[src/rtl/mem_stage.sv]
// MEM pipeline stage: registers the EX/MEM bundle and runs sw/lw on a
// variable-latency req/ack data-memory port, stalling upstream until done.
module mem_stage #(
    parameter int unsigned TIMEOUT  = 255,
    parameter logic [15:0] ERR_DATA = 16'hFFFF
) (
    input  logic        clk,
    input  logic        rst,
    input  logic        halt,
    input  logic [15:0] ex_result,
    input  logic [15:0] ex_store_data,
    input  logic [2:0]  ex_opcode,
    input  logic [2:0]  ex_tgt,
    input  logic        ex_bubble,
    input  logic        ex_halt,
    output logic        mem_stall,
    output logic        dmem_req,
    output logic        dmem_we,
    output logic [15:0] dmem_addr,
    output logic [15:0] dmem_wdata,
    input  logic [15:0] dmem_rdata,
    input  logic        dmem_ack,
    output logic [15:0] mem_result_out,
    output logic [15:0] mem_out_2,
    output logic [2:0]  mem_opcode_out,
    output logic [2:0]  mem_tgt,
    output logic        mem_bubble_out,
    output logic        mem_halt_out,
    output logic        bus_err
);

    localparam int unsigned    CW    = $clog2(TIMEOUT + 1);
    localparam logic [CW-1:0]  TMO   = CW'(TIMEOUT);
    localparam logic [2:0]     OP_SW = 3'b100;
    localparam logic [2:0]     OP_LW = 3'b101;

    typedef enum logic [1:0] {S_IDLE, S_WAIT, S_DONE} state_t;

    state_t        state_q, state_d;
    logic [CW-1:0] cnt_q, cnt_d;
    logic [15:0]   addr_q, addr_d;
    logic [15:0]   wdata_q, wdata_d;
    logic          we_q, we_d;
    logic [15:0]   ldata_q, ldata_d;
    logic          berr_q, berr_d;

    logic [15:0]   res_q, res_d;
    logic [15:0]   out2_q, out2_d;
    logic [2:0]    opc_q, opc_d;
    logic [2:0]    tgt_q, tgt_d;
    logic          bub_q, bub_d;
    logic          hlt_q, hlt_d;

    logic          is_sw, is_lw, mem_op;
    logic          load_ex, load_bub;
    logic [15:0]   ex_ld;

    assign is_sw  = (ex_opcode == OP_SW);
    assign is_lw  = (ex_opcode == OP_LW);
    assign mem_op = !ex_bubble && (is_sw || is_lw);

    // Access FSM: next state, memory port drive, stall and commit decisions
    always_comb begin
        state_d    = state_q;
        cnt_d      = cnt_q;
        addr_d     = addr_q;
        wdata_d    = wdata_q;
        we_d       = we_q;
        ldata_d    = ldata_q;
        berr_d     = berr_q;
        load_ex    = 1'b0;
        load_bub   = 1'b0;
        ex_ld      = '0;
        dmem_req   = 1'b0;
        dmem_we    = we_q;
        dmem_addr  = addr_q;
        dmem_wdata = wdata_q;
        mem_stall  = 1'b0;
        unique case (state_q)
            S_IDLE: begin
                dmem_we    = is_sw;
                dmem_addr  = ex_result;
                dmem_wdata = ex_store_data;
                if (!halt) begin
                    if (mem_op) begin
                        dmem_req = 1'b1;
                        if (dmem_ack) begin
                            load_ex = 1'b1;
                            ex_ld   = dmem_rdata;
                        end else begin
                            state_d  = S_WAIT;
                            cnt_d    = CW'(1);
                            addr_d   = ex_result;
                            wdata_d  = ex_store_data;
                            we_d     = is_sw;
                            load_bub = 1'b1;
                        end
                    end else begin
                        load_ex = 1'b1;
                    end
                end
            end
            S_WAIT: begin
                dmem_req  = 1'b1;
                mem_stall = 1'b1;
                load_bub  = 1'b1;
                if (dmem_ack) begin
                    ldata_d = dmem_rdata;
                    state_d = S_DONE;
                end else if (cnt_q == TMO) begin
                    berr_d  = 1'b1;
                    ldata_d = ERR_DATA;
                    state_d = S_DONE;
                end else begin
                    cnt_d = cnt_q + 1'b1;
                end
            end
            S_DONE: begin
                if (halt) begin
                    mem_stall = 1'b1;
                    load_bub  = 1'b1;
                end else begin
                    // The op's bundle is still held upstream, so it commits from the EX inputs
                    load_ex = 1'b1;
                    ex_ld   = ldata_q;
                    state_d = S_IDLE;
                end
            end
            default: state_d = S_IDLE;
        endcase
        if (rst) begin
            dmem_req  = 1'b0;
            mem_stall = 1'b0;
        end
    end

    // Output register next values: commit the EX bundle, insert a bubble, or hold
    always_comb begin
        res_d  = res_q;
        out2_d = out2_q;
        opc_d  = opc_q;
        tgt_d  = tgt_q;
        bub_d  = bub_q;
        hlt_d  = hlt_q;
        if (load_ex) begin
            res_d  = ex_result;
            opc_d  = ex_opcode;
            tgt_d  = ex_bubble ? 3'b000 : ex_tgt;
            bub_d  = ex_bubble;
            hlt_d  = ex_halt && !ex_bubble;
            out2_d = (is_lw && !ex_bubble) ? ex_ld : 16'h0000;
        end else if (load_bub) begin
            bub_d = 1'b1;
            tgt_d = '0;
            hlt_d = 1'b0;
        end
    end

    // State and output registers with synchronous reset
    always_ff @(posedge clk) begin
        if (rst) begin
            state_q <= S_IDLE;
            cnt_q   <= '0;
            addr_q  <= '0;
            wdata_q <= '0;
            we_q    <= 1'b0;
            ldata_q <= '0;
            berr_q  <= 1'b0;
            res_q   <= '0;
            out2_q  <= '0;
            opc_q   <= '0;
            tgt_q   <= '0;
            bub_q   <= 1'b1;
            hlt_q   <= 1'b0;
        end else begin
            state_q <= state_d;
            cnt_q   <= cnt_d;
            addr_q  <= addr_d;
            wdata_q <= wdata_d;
            we_q    <= we_d;
            ldata_q <= ldata_d;
            berr_q  <= berr_d;
            res_q   <= res_d;
            out2_q  <= out2_d;
            opc_q   <= opc_d;
            tgt_q   <= tgt_d;
            bub_q   <= bub_d;
            hlt_q   <= hlt_d;
        end
    end

    assign mem_result_out = res_q;
    assign mem_out_2      = out2_q;
    assign mem_opcode_out = opc_q;
    assign mem_tgt        = tgt_q;
    assign mem_bubble_out = bub_q;
    assign mem_halt_out   = hlt_q;
    assign bus_err        = berr_q;

endmodule

[config.mk]
export PLATFORM = asap7
export DESIGN_NAME = mem_stage
export DESIGN_NICKNAME = d
export VERILOG_FILES = /design/src/rtl/mem_stage.sv
export SDC_FILE = /design/constraint.sdc
export NUM_CORES = 1
export LEC_CHECK = 0
export BUFFER_PORTS_ARGS = -buffer_cell BUFx2_ASAP7_75t_R
export CORE_MARGIN = 1
export CORE_UTILIZATION = 50
export CORNER = TC
export CTS_CLUSTER_DIAMETER = 20
export DETAILED_ROUTE_END_ITERATION = 12
export GPL_ROUTABILITY_DRIVEN = 0
export PLACE_DENSITY = 0.76
export SYNTH_ARGS = -nofsm -noshare
export SYNTH_HDL_FRONTEND = slang
export SYNTH_SLANG_ARGS = --single-unit
[constraint.sdc]
# times in ps, capacitances in fF
create_clock -name clk -period 340 [get_ports clk]
set_input_delay 68 -clock clk [delete_from_list [all_inputs] [get_ports clk]]
set_output_delay 68 -clock clk [all_outputs]
set_load 2 [all_outputs]
[asap7_excerpts/config.mk]
# Some lines of asap7/config.mk
# The design's config.mk overrides what is set with ?=.
export DONT_USE_CELLS          = *x1p*_ASAP7* *xp*_ASAP7*
export DONT_USE_CELLS          += SDF* ICG*
export IO_PLACER_H             ?= M4
export IO_PLACER_V             ?= M5
export PLACE_DENSITY ?= 0.60
export MIN_ROUTING_LAYER       ?= M2
export MIN_CLK_ROUTING_LAYER   ?= M4
export MAX_ROUTING_LAYER       ?= M7
[asap7_excerpts/tech.lef]
# Some lines of asap7/lef/asap7_tech_1x_201209.lef
LAYER M2
  TYPE ROUTING ;
  DIRECTION HORIZONTAL ;
  WIDTH 0.018 ;
  PITCH 0.045 0.036 ;
END M2
LAYER M3
  TYPE ROUTING ;
  DIRECTION VERTICAL ;
  PITCH 0.036 ;
  WIDTH 0.018 ;
END M3
LAYER M4
  TYPE ROUTING ;
  DIRECTION HORIZONTAL ;
  PITCH 0.048 ;
  WIDTH 0.024 ;
END M4
LAYER M5
  TYPE ROUTING ;
  DIRECTION VERTICAL ;
  PITCH 0.048 ;
  WIDTH 0.024 ;
END M5
LAYER M6
  TYPE ROUTING ;
  DIRECTION HORIZONTAL ;
  PITCH 0.064 ;
  WIDTH 0.032 ;
END M6
LAYER M7
  TYPE ROUTING ;
  DIRECTION VERTICAL ;
  PITCH 0.064 ;
  WIDTH 0.032 ;
  TYPE ROUTING ;
  DIRECTION VERTICAL ;
END M7
# Some lines of asap7/lef/asap7sc7p5t_28_R_1x_220121a.lef
SITE asap7sc7p5t
  CLASS CORE ;
  SIZE 0.054 BY 0.270 ;
END asap7sc7p5t
[asap7_excerpts/setRC.tcl]
# Some lines of asap7/setRC.tcl
# Resistance in kohm and capacitance in fF, per um of wire. Final timing uses extracted values instead.
set_layer_rc -layer M2 -resistance 4.62311E-02 -capacitance 1.84542E-01
set_layer_rc -layer M3 -resistance 3.63251E-02 -capacitance 1.53955E-01
set_layer_rc -layer M4 -resistance 2.03083E-02 -capacitance 1.89434E-01
set_layer_rc -layer M5 -resistance 1.93005E-02 -capacitance 1.71593E-01
set_layer_rc -layer M6 -resistance 1.18619E-02 -capacitance 1.76146E-01
set_layer_rc -layer M7 -resistance 1.25311E-02 -capacitance 1.47030E-01
set_wire_rc -signal -resistance 3.23151E-02 -capacitance 1.73323E-01
set_wire_rc -clock -resistance 5.13971E-02 -capacitance 1.44549E-01
[asap7_excerpts/cells.lib]
/* Parts of the Liberty data used for synthesis and timing (excerpt, values as in the source).
   Cells: for some kinds of gate, the type with the most total area after synthesis. It also covers
   part of the worst setup path after layout. Some of that path's arcs have their delay table, in
   full. All files have the units and conditions of the first. Everything else is left out. */
/* asap7/lib/NLDM/asap7sc7p5t_AO_RVT_TT_nldm_211120.lib.gz */
library (asap7sc7p5t_AO_RVT_TT_nldm_211120) {
  delay_model : table_lookup;
  capacitive_load_unit (1,ff);
  leakage_power_unit : "1pW";
  time_unit : "1ps";
  voltage_unit : "1V";
  nom_temperature : 25;
  nom_voltage : 0.7;
  operating_conditions (PVT_0P7V_25C) {
    process : 1;
    temperature : 25;
    voltage : 0.7;
  }
  cell (AO221x1_ASAP7_75t_R) {
    area : 0.1458;
    leakage_power () {
      value : 116.07;
    }
    pin (Y) {
      direction : output;
      function : "(A1 * A2) + (B1 * B2) + (C)";
    }
    pin (A1) {
      direction : input;
      capacitance : 0.47191;
    }
    pin (A2) {
      direction : input;
      capacitance : 0.437606;
    }
    pin (B1) {
      direction : input;
      capacitance : 0.517836;
    }
    pin (B2) {
      direction : input;
      capacitance : 0.484954;
    }
    pin (C) {
      direction : input;
      capacitance : 0.481658;
    }
  }
}
/* asap7/lib/NLDM/asap7sc7p5t_INVBUF_RVT_TT_nldm_220122.lib.gz */
library (asap7sc7p5t_INVBUF_RVT_TT_nldm_211120) {
  lu_table_template (delay_template_7x7_x1) {
    variable_1 : input_net_transition;
    variable_2 : total_output_net_capacitance;
  }
  cell (BUFx12_ASAP7_75t_R) {
    area : 0.23328;
    pin (Y) {
      direction : output;
      function : "A";
      timing () {
        related_pin : "A";
        timing_sense : positive_unate;
        timing_type : combinational;
        cell_rise (delay_template_7x7_x1) {
          index_1 ("5, 10, 20, 40, 80, 160, 320");
          index_2 ("5.76, 11.52, 23.04, 46.08, 92.16, 184.32, 368.64");
          values ( \
            "21.3337, 24.2626, 29.1561, 37.7924, 54.1553, 86.3749, 150.584", \
            "23.0134, 25.9437, 30.8289, 39.4686, 55.8307, 88.0519, 152.261", \
            "26.6347, 29.5293, 34.3983, 43.0462, 59.4531, 91.6252, 155.832", \
            "33.1386, 36.0711, 40.9233, 49.5697, 65.927, 98.1097, 162.297", \
            "42.6344, 45.7617, 50.7969, 59.5334, 75.92, 108.073, 172.217", \
            "55.5972, 59.0181, 64.3511, 73.3414, 89.7324, 121.88, 185.774", \
            "72.2301, 76.1653, 82.1047, 91.4782, 107.908, 139.874, 203.823" \
          );
        }
      }
    }
    pin (A) {
      direction : input;
      capacitance : 1.20393;
    }
  }
  cell (INVx1_ASAP7_75t_R) {
    area : 0.04374;
    leakage_power () {
      value : 51.1588;
    }
    pin (Y) {
      direction : output;
      function : "!A";
    }
    pin (A) {
      direction : input;
      capacitance : 0.619928;
    }
  }
}
/* asap7/lib/NLDM/asap7sc7p5t_OA_RVT_TT_nldm_211120.lib.gz */
library (asap7sc7p5t_OA_RVT_TT_nldm_211120) {
  cell (OA211x2_ASAP7_75t_R) {
    area : 0.11664;
    leakage_power () {
      value : 158.446;
    }
    pin (Y) {
      direction : output;
      function : "(A1 * B * C) + (A2 * B * C)";
    }
    pin (A1) {
      direction : input;
      capacitance : 0.488092;
    }
    pin (A2) {
      direction : input;
      capacitance : 0.516908;
    }
    pin (B) {
      direction : input;
      capacitance : 0.393812;
    }
    pin (C) {
      direction : input;
      capacitance : 0.404454;
    }
  }
}
/* asap7/lib/NLDM/asap7sc7p5t_SEQ_RVT_TT_nldm_220123.lib */
library (asap7sc7p5t_SEQ_RVT_TT_nldm_220123) {
  lu_table_template (delay_template_7x7) {
    variable_1 : input_net_transition;
    variable_2 : total_output_net_capacitance;
  }
  cell (DFFHQNx1_ASAP7_75t_R) {
    area : 0.2916;
    leakage_power () {
      value : 229.737;
    }
    pin (QN) {
      direction : output;
      function : "IQN";
    }
    pin (CLK) {
      direction : input;
      capacitance : 0.474736;
    }
    pin (D) {
      direction : input;
      capacitance : 0.558822;
    }
    ff (IQN,IQNN) {
      clocked_on : "CLK";
      next_state : "!D";
    }
  }
  cell (DFFHQNx2_ASAP7_75t_R) {
    area : 0.30618;
    pin (QN) {
      direction : output;
      function : "IQN";
      timing () {
        related_pin : "CLK";
        timing_sense : non_unate;
        timing_type : rising_edge;
        cell_fall (delay_template_7x7) {
          index_1 ("5, 10, 20, 40, 80, 160, 320");
          index_2 ("1.44, 2.88, 5.76, 11.52, 23.04, 46.08, 92.16");
          values ( \
            "56.9558, 62.9899, 72.3888, 86.116, 108.148, 147.468, 223.07", \
            "58.7106, 64.7409, 74.138, 87.8668, 109.908, 149.25, 224.819", \
            "62.0202, 68.0518, 77.445, 91.1746, 113.219, 152.559, 228.128", \
            "67.6857, 73.7106, 83.1076, 96.8401, 118.874, 158.205, 233.794", \
            "75.4957, 81.5261, 90.9239, 104.661, 126.75, 166.058, 241.624", \
            "85.8979, 91.923, 101.313, 115.049, 137.086, 176.45, 252.002", \
            "99.8237, 105.834, 115.222, 128.96, 151.034, 190.395, 266.077" \
          );
        }
      }
    }
    pin (CLK) {
      direction : input;
      capacitance : 0.474859;
    }
    pin (D) {
      direction : input;
      capacitance : 0.559029;
    }
    ff (IQN,IQNN) {
      clocked_on : "CLK";
      next_state : "!D";
    }
  }
}
/* asap7/lib/NLDM/asap7sc7p5t_SIMPLE_RVT_TT_nldm_211120.lib.gz */
library (asap7sc7p5t_SIMPLE_RVT_TT_nldm_211120) {
  cell (NAND2x1_ASAP7_75t_R) {
    area : 0.08748;
    leakage_power () {
      value : 91.2355;
    }
    pin (Y) {
      direction : output;
      function : "(!A) + (!B)";
    }
    pin (A) {
      direction : input;
      capacitance : 0.990183;
    }
    pin (B) {
      direction : input;
      capacitance : 0.990331;
    }
  }
}
== Use of the excerpt's cells after synthesis ==
{| class="wikitable"
|+ Instances and area
! cell !! number !! area of all instances (um^2)
|-
| DFFHQNx1 || 100 || 29.160
|-
| NAND2x1 || 91 || 7.961
|-
| OA211x2 || 53 || 6.182
|-
| INVx1 || 101 || 4.418
|-
| AO221x1 || 17 || 2.479
|-
| other types (26) || 196 || 20.791
|-
| all cells || 558 || 70.990
|}

== Slew, load and delay along the final worst setup path ==
Loads are pin plus wire capacitance. Wire resistance can move a delay away from a plain table lookup.

* Kind: reg2out
* Clock arrival at the launching flip-flop: 64.9 ps

{| class="wikitable"
|+ Arcs
! cell !! pins !! edges !! input wire delay (ps) !! slew at the input (ps) !! fanout !! output load (fF) !! cell delay (ps)
|-
| DFFHQNx2 || CLK->QN || rise->fall || 0.0 || 27.4 || 2 || 3.18 || 71.0
|-
| NAND2x2 || A->Y || fall->rise || 0.5 || 31.7 || 3 || 4.07 || 25.0
|-
| BUFx12 || A->Y || rise->rise || 0.4 || 29.0 || 33 || 33.07 || 37.0
|-
| NAND2x1 || B->Y || rise->fall || 9.7 || 47.1 || 1 || 0.72 || 13.5
|-
| OA21x2 || B->Y || fall->fall || 0.1 || 15.6 || 1 || 0.98 || 19.7
|-
| BUFx2 || A->Y || fall->fall || 0.2 || 10.4 || 1 || 2.12 || 21.7
|}

* Arrival: 263.8 ps
* Required time: 272.0 ps
* Setup slack: 8.2 ps

==> results.md <==
- Post-synth ARST share: 0%
- Fin area: 83.7 um2
- #FFs+latches synth: 100
- Slowest Stage Delay on Critical Path: 71 ps
- Worst path cell trace: NAND2x2, BUFx12, NAND2x1, OA21x2, BUFx2
- GR Overflow Total: 0
- CP max FO: 33
- FMAX: 3.01 GHz
- Least-Margin Pin Slew: 130 ps
- Leakage: 76.7 nW
- Post-synthesis net count: 618
- Pin count of the biggest net entering global routing: 67
- Share of layout cells above drive strength 1: 42.9%
- CP Launch Type: flop
- Hold_ws: 31.6 ps
- Clock Root Buffer: BUFx4
- Clock Skew: 4.31 ps
- Chip height: 13.9 um
- Main flop type after synthesis: DFFHQNx1
- Yosys top cell by area: DFFHQNx1
- Worst EP required: 272 ps
- Max_cap viols: 0
- Worst-skew pair later-pin latency: 66 ps
- Hold crit path type: primary input to flop
- Initial core utilization: 51.5%
- Pins Over Slew Limit: 0
- Total clock sinks: 100
- Wire length per cell: 1.84 um
- Maximum vdd drop: 0.00360 V
- Area contributors post-synth: DFFHQNx1 (41%), NAND2x1 (11%), OA211x2 (8.7%)
- Nature of the critical path endpoint: output pin
- Outcome: complete, no violations
- Top Ports: 136
- CTS clk-pin slew, worst paths: 28 ps
- Register area share after synthesis: 41.1%
- Minimum clock period: 332 ps
- Vias per cell: 6.83
- Worst EP arrival: 264 ps
- Mapped Area: 71.0 um2
- 1st-pass router iterations: 4
- Post-Layout Cell Count: 767
- Hpwl dp: 995 um
- CTS tree: built
- # port buffers: 135
- NumNets Final: 737
- Hold path depth: 2
- Num CTS Buffers: 9
- # diodes: 0
- Die Wd: 13.9 um
- PwrDens: 8380 nW/um2
- Post-CTS Hold Buffers: 0
- Row cnt: 43
- GRT Resource Usage Total: 8.81%
- Avg Cell Area, Syn: 0.127 um2
- DR vias: 5238
- YS warnings: 1
- # H-tree levels: 3
- Final worst-path cycle share: 97.6%
- Slowest-stage cell, CP: DFFHQNx2
- Cells after DPL: 748
- R2R depth: 8
- Kind of critical path: flop to output pin
- DRT antenna net count: 0
- Synth Instances: 558
- Vias in the first global route: 4899
- Unique masters post-synth: 31
- Iteration-0 DRC Markers: 199
- RSZ-0062 raised after global routing: true
- Maximum clock path buffer count: 2
- Worst relative slew slack: 59.5%
- Final setup fails: 0
- DRC violations left: 0
- Area share of the leading cell type in the synthesized netlist: 41.1%
- Die area: 194 um2
- First-pass GRT wire length: 2250 um
- WL final: 1420 um
- Layout overhead on the synthesized area: 18.0%
- Final-report hold violation count: 0
- Post-Place Cell Area: 80.9 um2
- Core area: 138 um2
## worst paths after layout
path | to | from | slack, ps
max reg2reg | mem_out_2[1] | state_q[1] | 39
min reg2reg | cnt_q[7] | cnt_q[7] | 56
max | dmem_addr[7] | state_q[1] | 8
min | wdata_q[3] | ex_store_data[3] | 32
## final cells by class
| class | count | area [um2] |
|---|---|---|
| fill | 745 | 54.2 |
| multi-input combinational | 314 | 33.8 |
| sequential | 100 | 29.2 |
| timing repair buffer | 150 | 11.5 |
| inverter | 102 | 4.52 |
| tap | 86 | 2.51 |
| clock buffer | 14 | 2.19 |
| clock inverter | 1 | 0.0729 |
## power by group
part           leakage (nW)  internal, mW  switching, mW
registers              22.2         0.358        0.00671
clock network          3.10         0.128          0.113
logic                  51.4        0.0471         0.0497
total                  76.7         0.532          0.169
## critical path, delay by kind of cell (launching register included)
kind | cells | cell delay, ps
buf+inv | 2 | 59
simple gates | 2 | 38
flops | 1 | 71
compound gates | 1 | 20
## flip-flops by register name, indices dropped and copies added, names as in the netlist, 3 cells and up
name / count
mem_tgt: 3
wdata_q: 16
cnt_q: 8
addr_q: 16
mem_result_out: 16
mem_out_2: 16
mem_opcode_out: 3
ldata_q: 16
## through the flow
| stage | TNS (ps) | utilization [%] | power (mW) | setup WS (ps) |
|---|---|---|---|---|
| final | 0 | 60.7 | 0.702 | 8.25 |
| after global routing | -7.97 | 60.7 | 0.720 | -2.27 |
| after CTS | 0 | 60.5 | 0.705 | 3.58 |
| after detailed placement | 0 | 58.7 | 0.476 | 38.3 |
| after global placement | 0 | 58.7 | 0.475 | 39.4 |
| after floorplan | 0 | - | 0.442 | 56.1 |
## placed cells by master, fill, tap and decap left out, types with 6 or more instances in the layout
| cell type | netlist | layout |
|---|---|---|
| AND2x2 | 24 | 24 |
| AND3x1 | 11 | 11 |
| AO221x1 | 17 | 17 |
| AOI21x1 | 8 | 8 |
| AOI22x1 | 16 | 16 |
| BUFx2 | 26 | 136 |
| BUFx3 | 10 | 12 |
| BUFx4 | 0 | 9 |
| DFFHQNx1 | 100 | 98 |
| INVx1 | 101 | 98 |
| NAND2x1 | 91 | 90 |
| OA211x2 | 53 | 53 |
| OA21x2 | 37 | 37 |
| OAI22x1 | 16 | 16 |
| OR3x1 | 7 | 7 |
| OR4x1 | 6 | 6 |
## cells by family after synthesis
kind of cell | count (synthesis) | synth area share (%)
compound gates | 163 | 28.6
buf+inv | 144 | 11.4
flops | 100 | 41.1
simple gates | 151 | 19.0
## layer usage
metal | up-vias | routed length (um) | global-route usage (%)
M1 | 2102 | - | -
M2 | 2742 | 553 | 19.7
M3 | 323 | 652 | 16.9
M4 | 71 | 155 | 3.61
M5 | 0 | 53 | 3.00
M6 | 0 | 0 | 0
M7 | - | 0 | 0
## synth_stat cells, drive strengths merged (8+ instances only)
| cell type | number |
|---|---|
| OA21 | 37 |
| AOI21 | 8 |
| NAND2 | 91 |
| AND3 | 11 |
| DFFHQN | 100 |
| BUF | 42 |
| AOI22 | 16 |
| AND2 | 24 |
| OR3 | 8 |
| OA211 | 53 |
| OAI22 | 16 |
| INV | 102 |
| AO221 | 17 |
## timing repair
item,CTS,global route
endpoints found under the setup margin,34,34
hold endpoints to repair,0,0
cloned,0,1
setup buffers,3,0
gates resized for setup,2,7
Power figures use the tool's default switching activity.
